### src/rtl/mac_accumulator.sv
// Multiply-accumulate stage: 4x4 products from a Multiplier4Bit array are summed per packet.
// Define MAC_ACCUMULATOR_SATURATE_EN to clamp the sum on overflow instead of wrapping.

module Multiplier4Bit (
   input  logic [3:0] a_i,
   input  logic [3:0] b_i,
   output logic [7:0] p_o
);

   // Each row adds one shifted partial product to the running sum of the rows above it.
   logic [7:0] row_w [0:4];

   assign row_w[0] = 8'd0;

   generate
      for (genvar gi = 0; gi < 4; gi++) begin : g_row
         assign row_w[gi+1] = row_w[gi] + ({4'b0000, a_i & {4{b_i[gi]}}} << gi);
      end
   endgenerate

   assign p_o = row_w[4];

endmodule

module mac_accumulator #(
   parameter int ACC_WIDTH = 16,
   parameter int MAX_TERMS = 16,
   parameter int CNT_WIDTH = $clog2(MAX_TERMS + 1)
) (
   input  logic                 clk,
   input  logic                 rst_n,
   input  logic                 in_valid,
   output logic                 in_ready,
   input  logic [3:0]           in_a,
   input  logic [3:0]           in_b,
   input  logic                 in_last,
   output logic                 out_valid,
   input  logic                 out_ready,
   output logic [ACC_WIDTH-1:0] out_acc,
   output logic [CNT_WIDTH-1:0] out_count,
   output logic                 out_overflow
);

   generate
      if (ACC_WIDTH < 8) begin : g_bad_acc_width
         $error("mac_accumulator: ACC_WIDTH must be at least 8");
      end
      if (MAX_TERMS < 1) begin : g_bad_max_terms
         $error("mac_accumulator: MAX_TERMS must be at least 1");
      end
   endgenerate

   typedef enum logic [1:0] {
      IDLE  = 2'd0,
      ACCUM = 2'd1,
      FLUSH = 2'd2,
      DONE  = 2'd3
   } state_t;

   localparam logic [CNT_WIDTH-1:0] CNT_ONE   = CNT_WIDTH'(1);
   localparam logic [CNT_WIDTH-1:0] LAST_TERM = CNT_WIDTH'(MAX_TERMS - 1);

   state_t                 state_q;
   logic                   in_ready_q;
   logic                   out_valid_q;
   logic [7:0]             prod_q;
   logic                   prod_v_q;
   logic                   prod_last_q;
   logic [ACC_WIDTH-1:0]   acc_q;
   logic [CNT_WIDTH-1:0]   count_q;
   logic                   ovf_q;

   logic [7:0]             product_d;
   logic [ACC_WIDTH:0]     sum_d;
   logic [ACC_WIDTH-1:0]   acc_d;
   logic                   ovf_d;
   logic [CNT_WIDTH-1:0]   terms_d;
   logic                   eff_last_d;
   logic                   accept_d;
   logic                   consume_d;

   Multiplier4Bit u_mult (
      .a_i (in_a),
      .b_i (in_b),
      .p_o (product_d)
   );

   always_comb begin
      sum_d = {1'b0, acc_q} + (ACC_WIDTH + 1)'(prod_q);
`ifdef MAC_ACCUMULATOR_SATURATE_EN
      // Once clamped, the sum stays pinned at full scale for the rest of the packet.
      acc_d = (ovf_q || sum_d[ACC_WIDTH]) ? '1 : sum_d[ACC_WIDTH-1:0];
`else
      acc_d = sum_d[ACC_WIDTH-1:0];
`endif
      ovf_d = ovf_q | sum_d[ACC_WIDTH];
      // Beats accepted so far in this packet = accumulated terms plus the one in flight.
      terms_d    = count_q + CNT_WIDTH'(prod_v_q);
      eff_last_d = in_last || (terms_d == LAST_TERM);
      accept_d   = in_valid && in_ready_q;
      consume_d  = out_valid_q && out_ready;
   end

   always_ff @(posedge clk or negedge rst_n) begin
      if (!rst_n) begin
         state_q     <= IDLE;
         in_ready_q  <= 1'b0;
         out_valid_q <= 1'b0;
         prod_q      <= '0;
         prod_v_q    <= 1'b0;
         prod_last_q <= 1'b0;
         acc_q       <= '0;
         count_q     <= '0;
         ovf_q       <= 1'b0;
      end else begin
         prod_v_q <= accept_d;
         if (accept_d) begin
            prod_q      <= product_d;
            prod_last_q <= eff_last_d;
         end

         if (prod_v_q) begin
            acc_q   <= acc_d;
            count_q <= count_q + CNT_ONE;
            ovf_q   <= ovf_d;
         end

         case (state_q)
            IDLE: begin
               in_ready_q <= 1'b1;
               if (accept_d) begin
                  if (eff_last_d) begin
                     state_q    <= FLUSH;
                     in_ready_q <= 1'b0;
                  end else begin
                     state_q <= ACCUM;
                  end
               end
            end
            ACCUM: begin
               if (accept_d && eff_last_d) begin
                  state_q    <= FLUSH;
                  in_ready_q <= 1'b0;
               end
            end
            FLUSH: begin
               // Wait for the final product to land in the accumulator before presenting.
               if (!(prod_v_q && prod_last_q)) begin
                  state_q     <= DONE;
                  out_valid_q <= 1'b1;
               end
            end
            DONE: begin
               if (consume_d) begin
                  state_q     <= IDLE;
                  out_valid_q <= 1'b0;
                  in_ready_q  <= 1'b1;
                  acc_q       <= '0;
                  count_q     <= '0;
                  ovf_q       <= 1'b0;
               end
            end
            default: begin
               state_q <= IDLE;
            end
         endcase
      end
   end

   assign in_ready     = in_ready_q;
   assign out_valid    = out_valid_q;
   assign out_acc      = acc_q;
   assign out_count    = count_q;
   assign out_overflow = ovf_q;

endmodule

### config.mk
export PLATFORM = ihp-sg13g2
export DESIGN_NAME = mac_accumulator
export DESIGN_NICKNAME = d
export VERILOG_FILES = /design/src/rtl/mac_accumulator.sv
export SDC_FILE = /design/constraint.sdc
export NUM_CORES = 1
export LEC_CHECK = 0
export ABC_AREA = 0
export BUFFER_PORTS_ARGS = -buffer_cell sg13g2_buf_2
export CAP_MARGIN = 10
export CORE_MARGIN = 22
export CORE_UTILIZATION = 45
export CTS_BUF_LIST = sg13g2_buf_2
export DETAILED_ROUTE_END_ITERATION = 10
export SYNTH_ARGS = -nofsm -noshare
export SYNTH_HDL_FRONTEND = slang
export SYNTH_HIERARCHICAL = 1
export SYNTH_SLANG_ARGS = --single-unit
### constraint.sdc
create_clock -name clk -period 3.12 [get_ports clk]
set_input_delay 0.312 -clock clk [delete_from_list [all_inputs] [get_ports clk]]
set_output_delay 0.312 -clock clk [all_outputs]
set_load 0.05 [all_outputs]
==> metrics, run 1 <==
setup bufs post-CTS 0; RePlAce Congestion a little under 0.5; Die W roughly 150 um; clock share of power 0.086; Simple-Gate Fraction of Synth Area 0.277; routed wl Metal4 about 190 um; drt pass-1 iters 5; clk buf depth 2; Leakage approximately 350 nW; row cnt 27; largest net degree at the start of global routing 9; Peak Freq ~500 MHz; reg2reg setup slack roughly 1.7 ns; Sink Count 36; Initial Util 0.457; Pwr Density ~360 nW/um^2; #FFs+latches synth 36; drt wl/cell between 20 and 25 um; vias per std cell ~6.3; Top Layer Used Metal4; mux share of post-synthesis cell area 0.0490; CTS buffer count 9; Worst-path clk slew approximately 0.06 ns; # diodes 0; sequential area share after synthesis 0.366; Critical path buffers and inverters 2; Synth cell types 39; final WL ~8400 um; sw frac 0.359; Nets around 400; Metal3 wire length 3590 um; layout cell share with drive strength beyond 1 0.145; net count after synthesis 346; wire length on Metal2 about 4600 um; grt ovf 0; clock latency on the worst-skew pair approximately 0.25 ns; Hold Crit Start in_valid; Inst Count DP 373; Layout area overhead 7.46%; TritonCTS clock tree built; Crit. End Element flip-flop; Root Buffer buf_2; Psw ~670 uW; vias in the first global route approximately 2400; DRT iter0 DRCs between 100 and 150; Vias 2438; sequential share of power 0.523; hold buffer count at cts 0; num ports 37; crit-path max FO 8; non-filler cells, final 386; residual DRC count 0; Gate power share 0.391; Setup TNS Final 0 ns; Total Power about 1.9 mW; Placeable Area approximately 11000 um^2; Ys Warns 4; Worst Setup Start Kind input pin; DP Wirelength about 6500 um; final hold violation count 0; CTS H-tree lvls 3; Slew @ Worst Pin approximately 0.33 ns; post-synthesis cell area around 4800 um^2; final worst path period need roughly 2.0 ns; Max Cap Viol 0; final period utilization 0.626; xor and xnor area share after synthesis 0.0723; initial antenna violation count 0; first-pass GRT wire length ~14000 um; unrepaired setup endpoints after global routing false; gr usage total 0.0541; CP Class in2reg; TAP cells 0; peak supply drop roughly 0.004 V; Syn Inst Count around 330; crit path DAT ~2.1 ns; largest family of logic cells by synthesized area simple AND/OR/NAND/NOR gates; Cell Int Power around 1.2 mW; max-fanout violation count 0; CP dominant cell by count o21ai_1; critical path data required time between 3 and 4 ns; max-slew headroom at the worst pin 0.867; crit path from in_b[1]; max-slew violations 0; Critical-path top delay cell o21ai_1; max incr delay on CP 0.24 ns; mean post-synth cell area 14.5 um^2; post-detailed-route count of antenna-violating nets 0; Reg-to-Reg Start out_acc[1]$_DFF_PN0_; Port-buffer cells 36; Setup Viol. Count Final 0; Die Ht roughly 150 um; Top delay family on crit path compound AO/OA/AOI/OAI gates; compound-gate portion of the synthesized area 0.173; outcome finished, final reports clean; clk_skew 0.00876 ns; top_reg_cell synth dfrbpq_1; crit-path cells buf_2, buf_1, and2_2, xnor2_1, xor2_1, a21o_1, nor2_1, o21ai_1, a21oi_1, a221oi_1, o21ai_1, mux2_1; # resized after CTS 0; Worst Hold Class in2reg; die footprint between 20000 and 25000 um^2
## Yosys cell counts (4+ instances only)
cell | n | area [um^2]
inv_1 | 18 | 98.0
and4_1 | 5 | 72.6
nor2_1 | 35 | 254
o21ai_1 | 30 | 272
nand4_1 | 4 | 43.5
a21o_1 | 10 | 127
buf_8 | 4 | 94.3
a22oi_1 | 5 | 54.2
xor2_1 | 7 | 102
nand2_1 | 32 | 232
and3_1 | 6 | 76.2
and2_1 | 11 | 99.8
a21oi_1 | 26 | 236
nand3_1 | 9 | 81.6
mux2_1 | 13 | 236
dfrbpq_1 | 36 | 1760
a221oi_1 | 7 | 102
nand2b_1 | 14 | 127
xnor2_1 | 17 | 247
nor3_1 | 11 | 99.8
## sequential cells by signal, summed over array words and instances (netlist names)
register	flops
out_valid	1
prod_v_q	1
prod_q	8
state_q	2
out_acc	16
out_overflow	1
out_count	5
in_ready	1
prod_last_q	1
## cell families (layout without fill, tap and decap cells)
kind of cell,Yosys count,count (layout)
and+or+nand+nor,147,147
AOI/OAI and AO/OA,81,81
DFF,36,36
buffers and inverters,32,85
xor gates and xnor gates,24,24
muxes,13,13
## metal layers
| metal | up-vias | track usage |
|---|---|---|
| Metal1 | 1284 | - |
| Metal2 | 1118 | 0.145 |
| Metal3 | 36 | 0.0799 |
| Metal4 | 0 | 0 |
| Metal5 | - | 0 |
## layout make-up
| cell class | instances | area (um^2) |
|---|---|---|
| sequential | 36 | 1760 |
| clock inverter | 4 | 21.8 |
| fill | 646 | 5360 |
| clock buffer | 9 | 81.6 |
| timing repair buffer | 54 | 457 |
| multi-input combinational | 265 | 2750 |
| inverter | 18 | 98.0 |
## cell usage in the layout, fill, tap and decap left out, types with 9 or more instances in the layout
| master | Yosys | final |
|---|---|---|
| dfrbpq_1 | 36 | 36 |
| mux2_1 | 13 | 13 |
| nor2_1 | 35 | 35 |
| xnor2_1 | 17 | 17 |
| a21oi_1 | 26 | 26 |
| buf_1 | 3 | 18 |
| nand3_1 | 9 | 9 |
| a21o_1 | 10 | 10 |
| o21ai_1 | 30 | 30 |
| and2_1 | 11 | 11 |
| nand2b_1 | 14 | 14 |
| buf_2 | 3 | 45 |
| nor3_1 | 11 | 11 |
| nand2_1 | 32 | 32 |
| inv_1 | 18 | 22 |
## path summary, 6_finish.rpt
check                                          end  cells past startpoint
max                          prod_q[6]$_DFFE_PN0P_                     12
min                             prod_v_q$_DFF_PN0_                      2
max reg2reg                  out_acc[15]$_DFF_PN0_                      6
min reg2reg                prod_last_q$_DFFE_PN0P_                      2
max in group asynchronous    prod_q[1]$_DFFE_PN0P_                      3
min in group asynchronous   out_overflow$_DFF_PN0_                      1
## power by group through the flow
stage          Combinational [mW]  Clock, mW  Sequential, mW
2_1_floorplan               0.423          0            1.11
3_3_place_gp                0.724          0           0.982
3_5_place_dp                0.732          0           0.986
4_1_cts                     0.735      0.168           0.976
5_1_grt                     0.801      0.187           0.996
6_report                    0.731      0.161           0.976
## through the flow
step | hold WS, ns | utilization | area, um^2 | worst slack [ns]
floorplan | 0.279 | - | 4820 | 1.35
global placement | 0.293 | 0.481 | 5070 | 0.947
detailed placement | 0.298 | 0.481 | 5070 | 0.918
CTS | 0.275 | 0.491 | 5170 | 1.20
global route | 0.259 | 0.491 | 5170 | 1.08
finish | 0.288 | 0.491 | 5170 | 1.17
Note: power is estimated with default switching activity, not from simulation.
==> run 2, diff against run 1 <==
- clock period: 3.12 -> 1.8 ns (I/O delays scaled with it)
==> metrics, run 2 (synthesized netlist as in run 1, its figures left out) <==
outcome finished, final reports clean; unrepaired setup endpoints after global routing false; reg2reg setup slack 0.39 ns (-1.29 ns); final hold violation count 0 (unchanged); gr usage total 0.0556 (+0.00144); hold buffer count at cts 0 (unchanged); sw frac 0.359 (about the same); peak supply drop 0.00618 V (+54%); Leakage 349 nW (-1.3%); Die W 147 um (unchanged); Gate power share 0.395 (+0.004); Vias 2465 (+1.1%); Worst R2R Path Depth 6 (unchanged); layout cell share with drive strength beyond 1 0.143 (-0.00222); residual DRC count 0 (unchanged); Port-buffer cells 36 (unchanged); Layout area overhead 9.46%; commonest non-fill, non-tap cell in the layout buf_2; max-slew headroom at the worst pin 0.866 (about the same); # fillers 636 (-1.5%); post-detailed-route count of antenna-violating nets 0 (unchanged); RePlAce Congestion 0.486 (+0.62%); die footprint 21700 um^2 (unchanged); most frequent cells in the layout buf_2 (46), dfrbpq_1 (36), nor2_1 (35); hold depth 2 (unchanged); drt pass-1 iters 4 (-1); max-fanout violation count 0 (unchanged); critical path data required time 1.94 ns (-1.32 ns); Setup Viol. Count Final 0 (unchanged); Pwr Density 616 nW/um^2 (+71%); reg-to-reg endpoint out_acc[15]$_DFF_PN0_; Setup TNS Final 0 ns (unchanged); Reg-to-Reg Start out_acc[1]$_DFF_PN0_; sequential share of power 0.519 (-0.004); Psw 1.17 mW (+74%); TritonCTS clock tree built; Crit. End Element flip-flop; # diodes 0 (unchanged); Hold Crit Start in_valid; largest net degree at the start of global routing 9 (unchanged); CTS H-tree lvls 3 (unchanged); max FFs per register 16 (unchanged); Worst Hold Class in2reg; Cell Int Power 2.08 mW (+74%); first-pass GRT wire length 14200 um (+3.6%); max-slew violations 0 (unchanged); CTS buffer count 9 (unchanged); DP Wirelength 6820 um (+4.4%); final worst path period need 1.60 ns; Sink Count 36 (unchanged); Worst Setup Start Kind input pin; setup bufs post-CTS 0 (unchanged); Max Cap Viol 0 (unchanged); CP Class in2reg; clk buf depth 2 (unchanged); clock share of power 0.086 (about the same); clock latency on the worst-skew pair 0.25 ns (about the same); Root Buffer buf_2; Slew @ Worst Pin 0.335 ns (+0.000238 ns); final WL 8580 um (+1.9%); fin util 0.500 (+0.00913); Nets 410 (+3.3%); initial antenna violation count 0 (unchanged); vias per std cell 6.18 (-2.2%); crit path DAT 1.74 ns (-0.35 ns); Initial Util 0.457 (unchanged); crit-path max FO 8 (unchanged); row cnt 27 (unchanged); Placeable Area 10500 um^2 (unchanged); Die Ht 147 um (unchanged); Total Power 3.24 mW (+74%); WHS Endpoint prod_v_q$_DFF_PN0_; final period utilization 0.891; drt wl/cell 21.5 um (-1.4%); DRT iter0 DRCs 133 (+8.1%); Peak Freq 623 MHz; TAP cells 0 (unchanged); Worst-path clk slew 0.06 ns (about the same); clk_skew 0.00658 ns (-0.00218 ns); vias in the first global route 2430 (+3.4%); # resized after CTS 0 (unchanged); num ports 37 (unchanged); grt ovf 0 (unchanged)
==> run 2: cell types whose count changed in the layout (fill, tap and decap cells not counted) <==
| cell | before | now |
|---|---|---|
| buf_2 | 45 | 46 |
| buf_1 | 18 | 30 |
==> run 2: worst max-delay path by stage <==
stage | start | end | slack [ns] | cells after the start
4_1_cts | in_b[1] | prod_q[7]$_DFFE_PN0P_ | 0.27 | 11
3_3_place_gp | in_b[1] | prod_q[7]$_DFFE_PN0P_ | 0.03 | 11
5_1_grt | in_b[1] | prod_q[7]$_DFFE_PN0P_ | 0.10 | 12
6_report | in_b[1] | prod_q[7]$_DFFE_PN0P_ | 0.20 | 11
2_1_floorplan | in_a[2] | prod_q[7]$_DFFE_PN0P_ | 0.16 | 11
3_5_place_dp | in_b[1] | prod_q[7]$_DFFE_PN0P_ | -0.02 | 11
==> run 2: power by group through the flow <==
stage	logic, mW	clock network, mW	registers, mW
after detailed placement	1.28	0	1.71
after floorplan	0.733	0	1.93
after global placement	1.26	0	1.70
after CTS	1.29	0.292	1.69
final	1.28	0.279	1.69
after global routing	1.40	0.319	1.72
==> run 2: area by class of cell <==
cell class / instances / area [um^2] / share of cell area
multi-input combinational: 265 / 2750 / 0.522
sequential: 36 / 1760 / 0.335
timing repair buffer: 67 / 553 / 0.105
inverter: 18 / 98.0 / 0.0186
clock buffer: 9 / 81.6 / 0.0155
clock inverter: 4 / 21.8 / 0.00413
==> run 2: per-stage QoR <==
| stage | hold WS [ns] | setup WS [ns] | instance area [um^2] | std cells |
|---|---|---|---|---|
| 2_1_floorplan | 0.277 | 0.158 | 4820 | 333 |
| 3_5_place_dp | 0.304 | -0.0183 | 5170 | 386 |
| 3_3_place_gp | 0.295 | 0.0271 | 5170 | 386 |
| 4_1_cts | 0.139 | 0.267 | 5270 | 399 |
| 6_report | 0.155 | 0.196 | 5270 | 399 |
| 5_1_grt | 0.127 | 0.102 | 5270 | 399 |
==> run 2: routing by layer <==
layer / track usage / share of wire / vias to the layer above / wire, um
Metal3: 0.0822 / 0.42 / 39 / 3590
Metal1: - / - / 1311 / -
Metal2: 0.148 / 0.56 / 1115 / 4820
Metal5: 0 / 0 / - / 0
Metal4: 0 / 0.019 / 0 / 163
==> run 2: critical path, cell delays in order <==
cell and delay [ns]:
buf_2 0.09, and2_2 0.14, xnor2_1 0.13, xor2_1 0.23, a21o_1 0.19, o21ai_1 0.07
a221oi_1 0.26, nor2b_1 0.19, a21o_1 0.10, a21oi_2 0.06, mux2_1 0.11
==> run 3, diff against run 2 <==
- PLACE_DENSITY_LB_ADDON: unset -> 0.05
==> metrics, run 3 (synthesized netlist as in run 1, its figures left out) <==
Layout area overhead 9.46% (unchanged); Sink Count 36 (unchanged); clk buf depth 2 (unchanged); Placeable Area 10500 um^2 (unchanged); Slew @ Worst Pin 0.293 ns (-0.0422 ns); CP Class in2reg; crit path DAT 1.70 ns (-0.04 ns); gr usage total 0.0575 (+0.00190); final hold violation count 0 (unchanged); final WL 8610 um (+0.42%); Die Ht 147 um (unchanged); Worst R2R Path Depth 6 (unchanged); num ports 37 (unchanged); # diodes 0 (unchanged); Setup Viol. Count Final 0 (unchanged); Max Cap Viol 0 (unchanged); Initial Util 0.457 (unchanged); # resized after CTS 0 (unchanged); layout cell share with drive strength beyond 1 0.146 (+0.00287); drt wl/cell 21.6 um (+0.67%); clk_skew 0.00570 ns (-0.000885 ns); drt pass-1 iters 4 (unchanged); most frequent cells in the layout buf_2 (46), dfrbpq_1 (36), nor2_1 (35); unrepaired setup endpoints after global routing false; final worst path period need 1.56 ns (-0.0395 ns); TAP cells 0 (unchanged); Die W 147 um (unchanged); post-detailed-route count of antenna-violating nets 0 (unchanged); Nets 409 (-0.24%); max-slew violations 0 (unchanged); largest net degree at the start of global routing 9 (unchanged); outcome finished, final reports clean; hold buffer count at cts 0 (unchanged); Leakage 348 nW (about the same); Crit. End Element flip-flop; max-fanout violation count 0 (unchanged); Root Buffer buf_2; vias per std cell 5.83 (-5.6%); vias in the first global route 2398 (-1.3%); crit-path max FO 8 (unchanged); Worst-path clk slew 0.06 ns (about the same); Pwr Density 615 nW/um^2 (-0.12%); CTS buffer count 9 (unchanged); CTS H-tree lvls 3 (unchanged); reg2reg setup slack 0.37 ns (-0.02 ns); Worst Hold Class in2async; residual DRC count 0 (unchanged); setup bufs post-CTS 0 (unchanged); Peak Freq 639 MHz (+2.5%); Port-buffer cells 36 (unchanged); RePlAce Congestion 0.470 (-3.3%); DRT iter0 DRCs 106 (-20%); TritonCTS clock tree built; critical path data required time 1.94 ns (about the same); commonest non-fill, non-tap cell in the layout buf_2; Total Power 3.24 mW (-0.12%); first-pass GRT wire length 14200 um (+0.46%); fin util 0.500 (unchanged); grt ovf 0 (unchanged); Reg-to-Reg Start out_acc[3]$_DFF_PN0_; reg-to-reg endpoint out_acc[15]$_DFF_PN0_; Vias 2321 (-5.8%); die footprint 21700 um^2 (unchanged); initial antenna violation count 0 (unchanged); clock latency on the worst-skew pair 0.25 ns (about the same); max FFs per register 16 (unchanged); row cnt 27 (unchanged); Worst Setup Start Kind input pin; DP Wirelength 6870 um (+0.69%); final period utilization 0.869 (-0.0220); peak supply drop 0.00613 V (-0.92%); max-slew headroom at the worst pin 0.883 (+0.0168)
[run 3: cell count changes in the layout (fill, tap and decap cells not counted), sizes merged]
cell	delta
buf	-1
[run 3: layer usage]
metal   vias up  part of all wire  routed length [um]  GRT usage
Metal3       22              0.43                3690     0.0874
Metal5        -                 0                   0          0
Metal2      991              0.55                4750      0.150
Metal4        0             0.020                 172          0
Metal1     1308                 -                   -          -
[run 3: final cells by class]
class | count | area [um^2]
Timing Repair Buffer | 66 | 553
Multi-Input combinational cell | 265 | 2750
Clock buffer | 9 | 81.6
Clock inverter | 4 | 21.8
Inverter | 18 | 98.0
Sequential cell | 36 | 1760
Fill cell | 649 | 5260
[run 3: how the worst max path moves through the flow]
stage | startpoint | endpoint | slack [ns]
floorplan | in_a[2] | prod_q[7]$_DFFE_PN0P_ | 0.16
global placement | in_b[1] | prod_q[7]$_DFFE_PN0P_ | 0.007
detailed placement | in_b[1] | prod_q[7]$_DFFE_PN0P_ | -0.02
CTS | in_b[1] | prod_q[7]$_DFFE_PN0P_ | 0.26
global route | in_b[1] | prod_q[7]$_DFFE_PN0P_ | 0.18
finish | in_b[1] | prod_q[7]$_DFFE_PN0P_ | 0.24
[run 3: critical path, stage by stage]
cell and delay [ns]:
buf_2 0.09, and2_2 0.14, xnor2_1 0.13, xor2_1 0.22, a21o_1 0.19, o21ai_1 0.07, a221oi_1 0.23, nor2b_1 0.18
a21o_1 0.11, a21oi_2 0.06, mux2_1 0.11
[run 3: per-stage QoR]
| step | TNS (ns) | setup WS, ns | instances | hold slack [ns] | cell area (um^2) |
|---|---|---|---|---|---|
| 2_1_floorplan | 0 | 0.158 | 333 | 0.277 | 4820 |
| 3_3_place_gp | 0 | 0.00696 | 385 | 0.292 | 5170 |
| 3_5_place_dp | -0.0275 | -0.0221 | 385 | 0.297 | 5170 |
| 4_1_cts | 0 | 0.256 | 398 | 0.155 | 5270 |
| 5_1_grt | 0 | 0.184 | 398 | 0.135 | 5270 |
| 6_report | 0 | 0.235 | 398 | 0.164 | 5270 |
[run 3: where the power goes]
part / internal, mW / switching, mW / total [mW]
registers: 1.46 / 0.231 / 1.69
clock network: 0.105 / 0.175 / 0.281
logic: 0.516 / 0.753 / 1.27
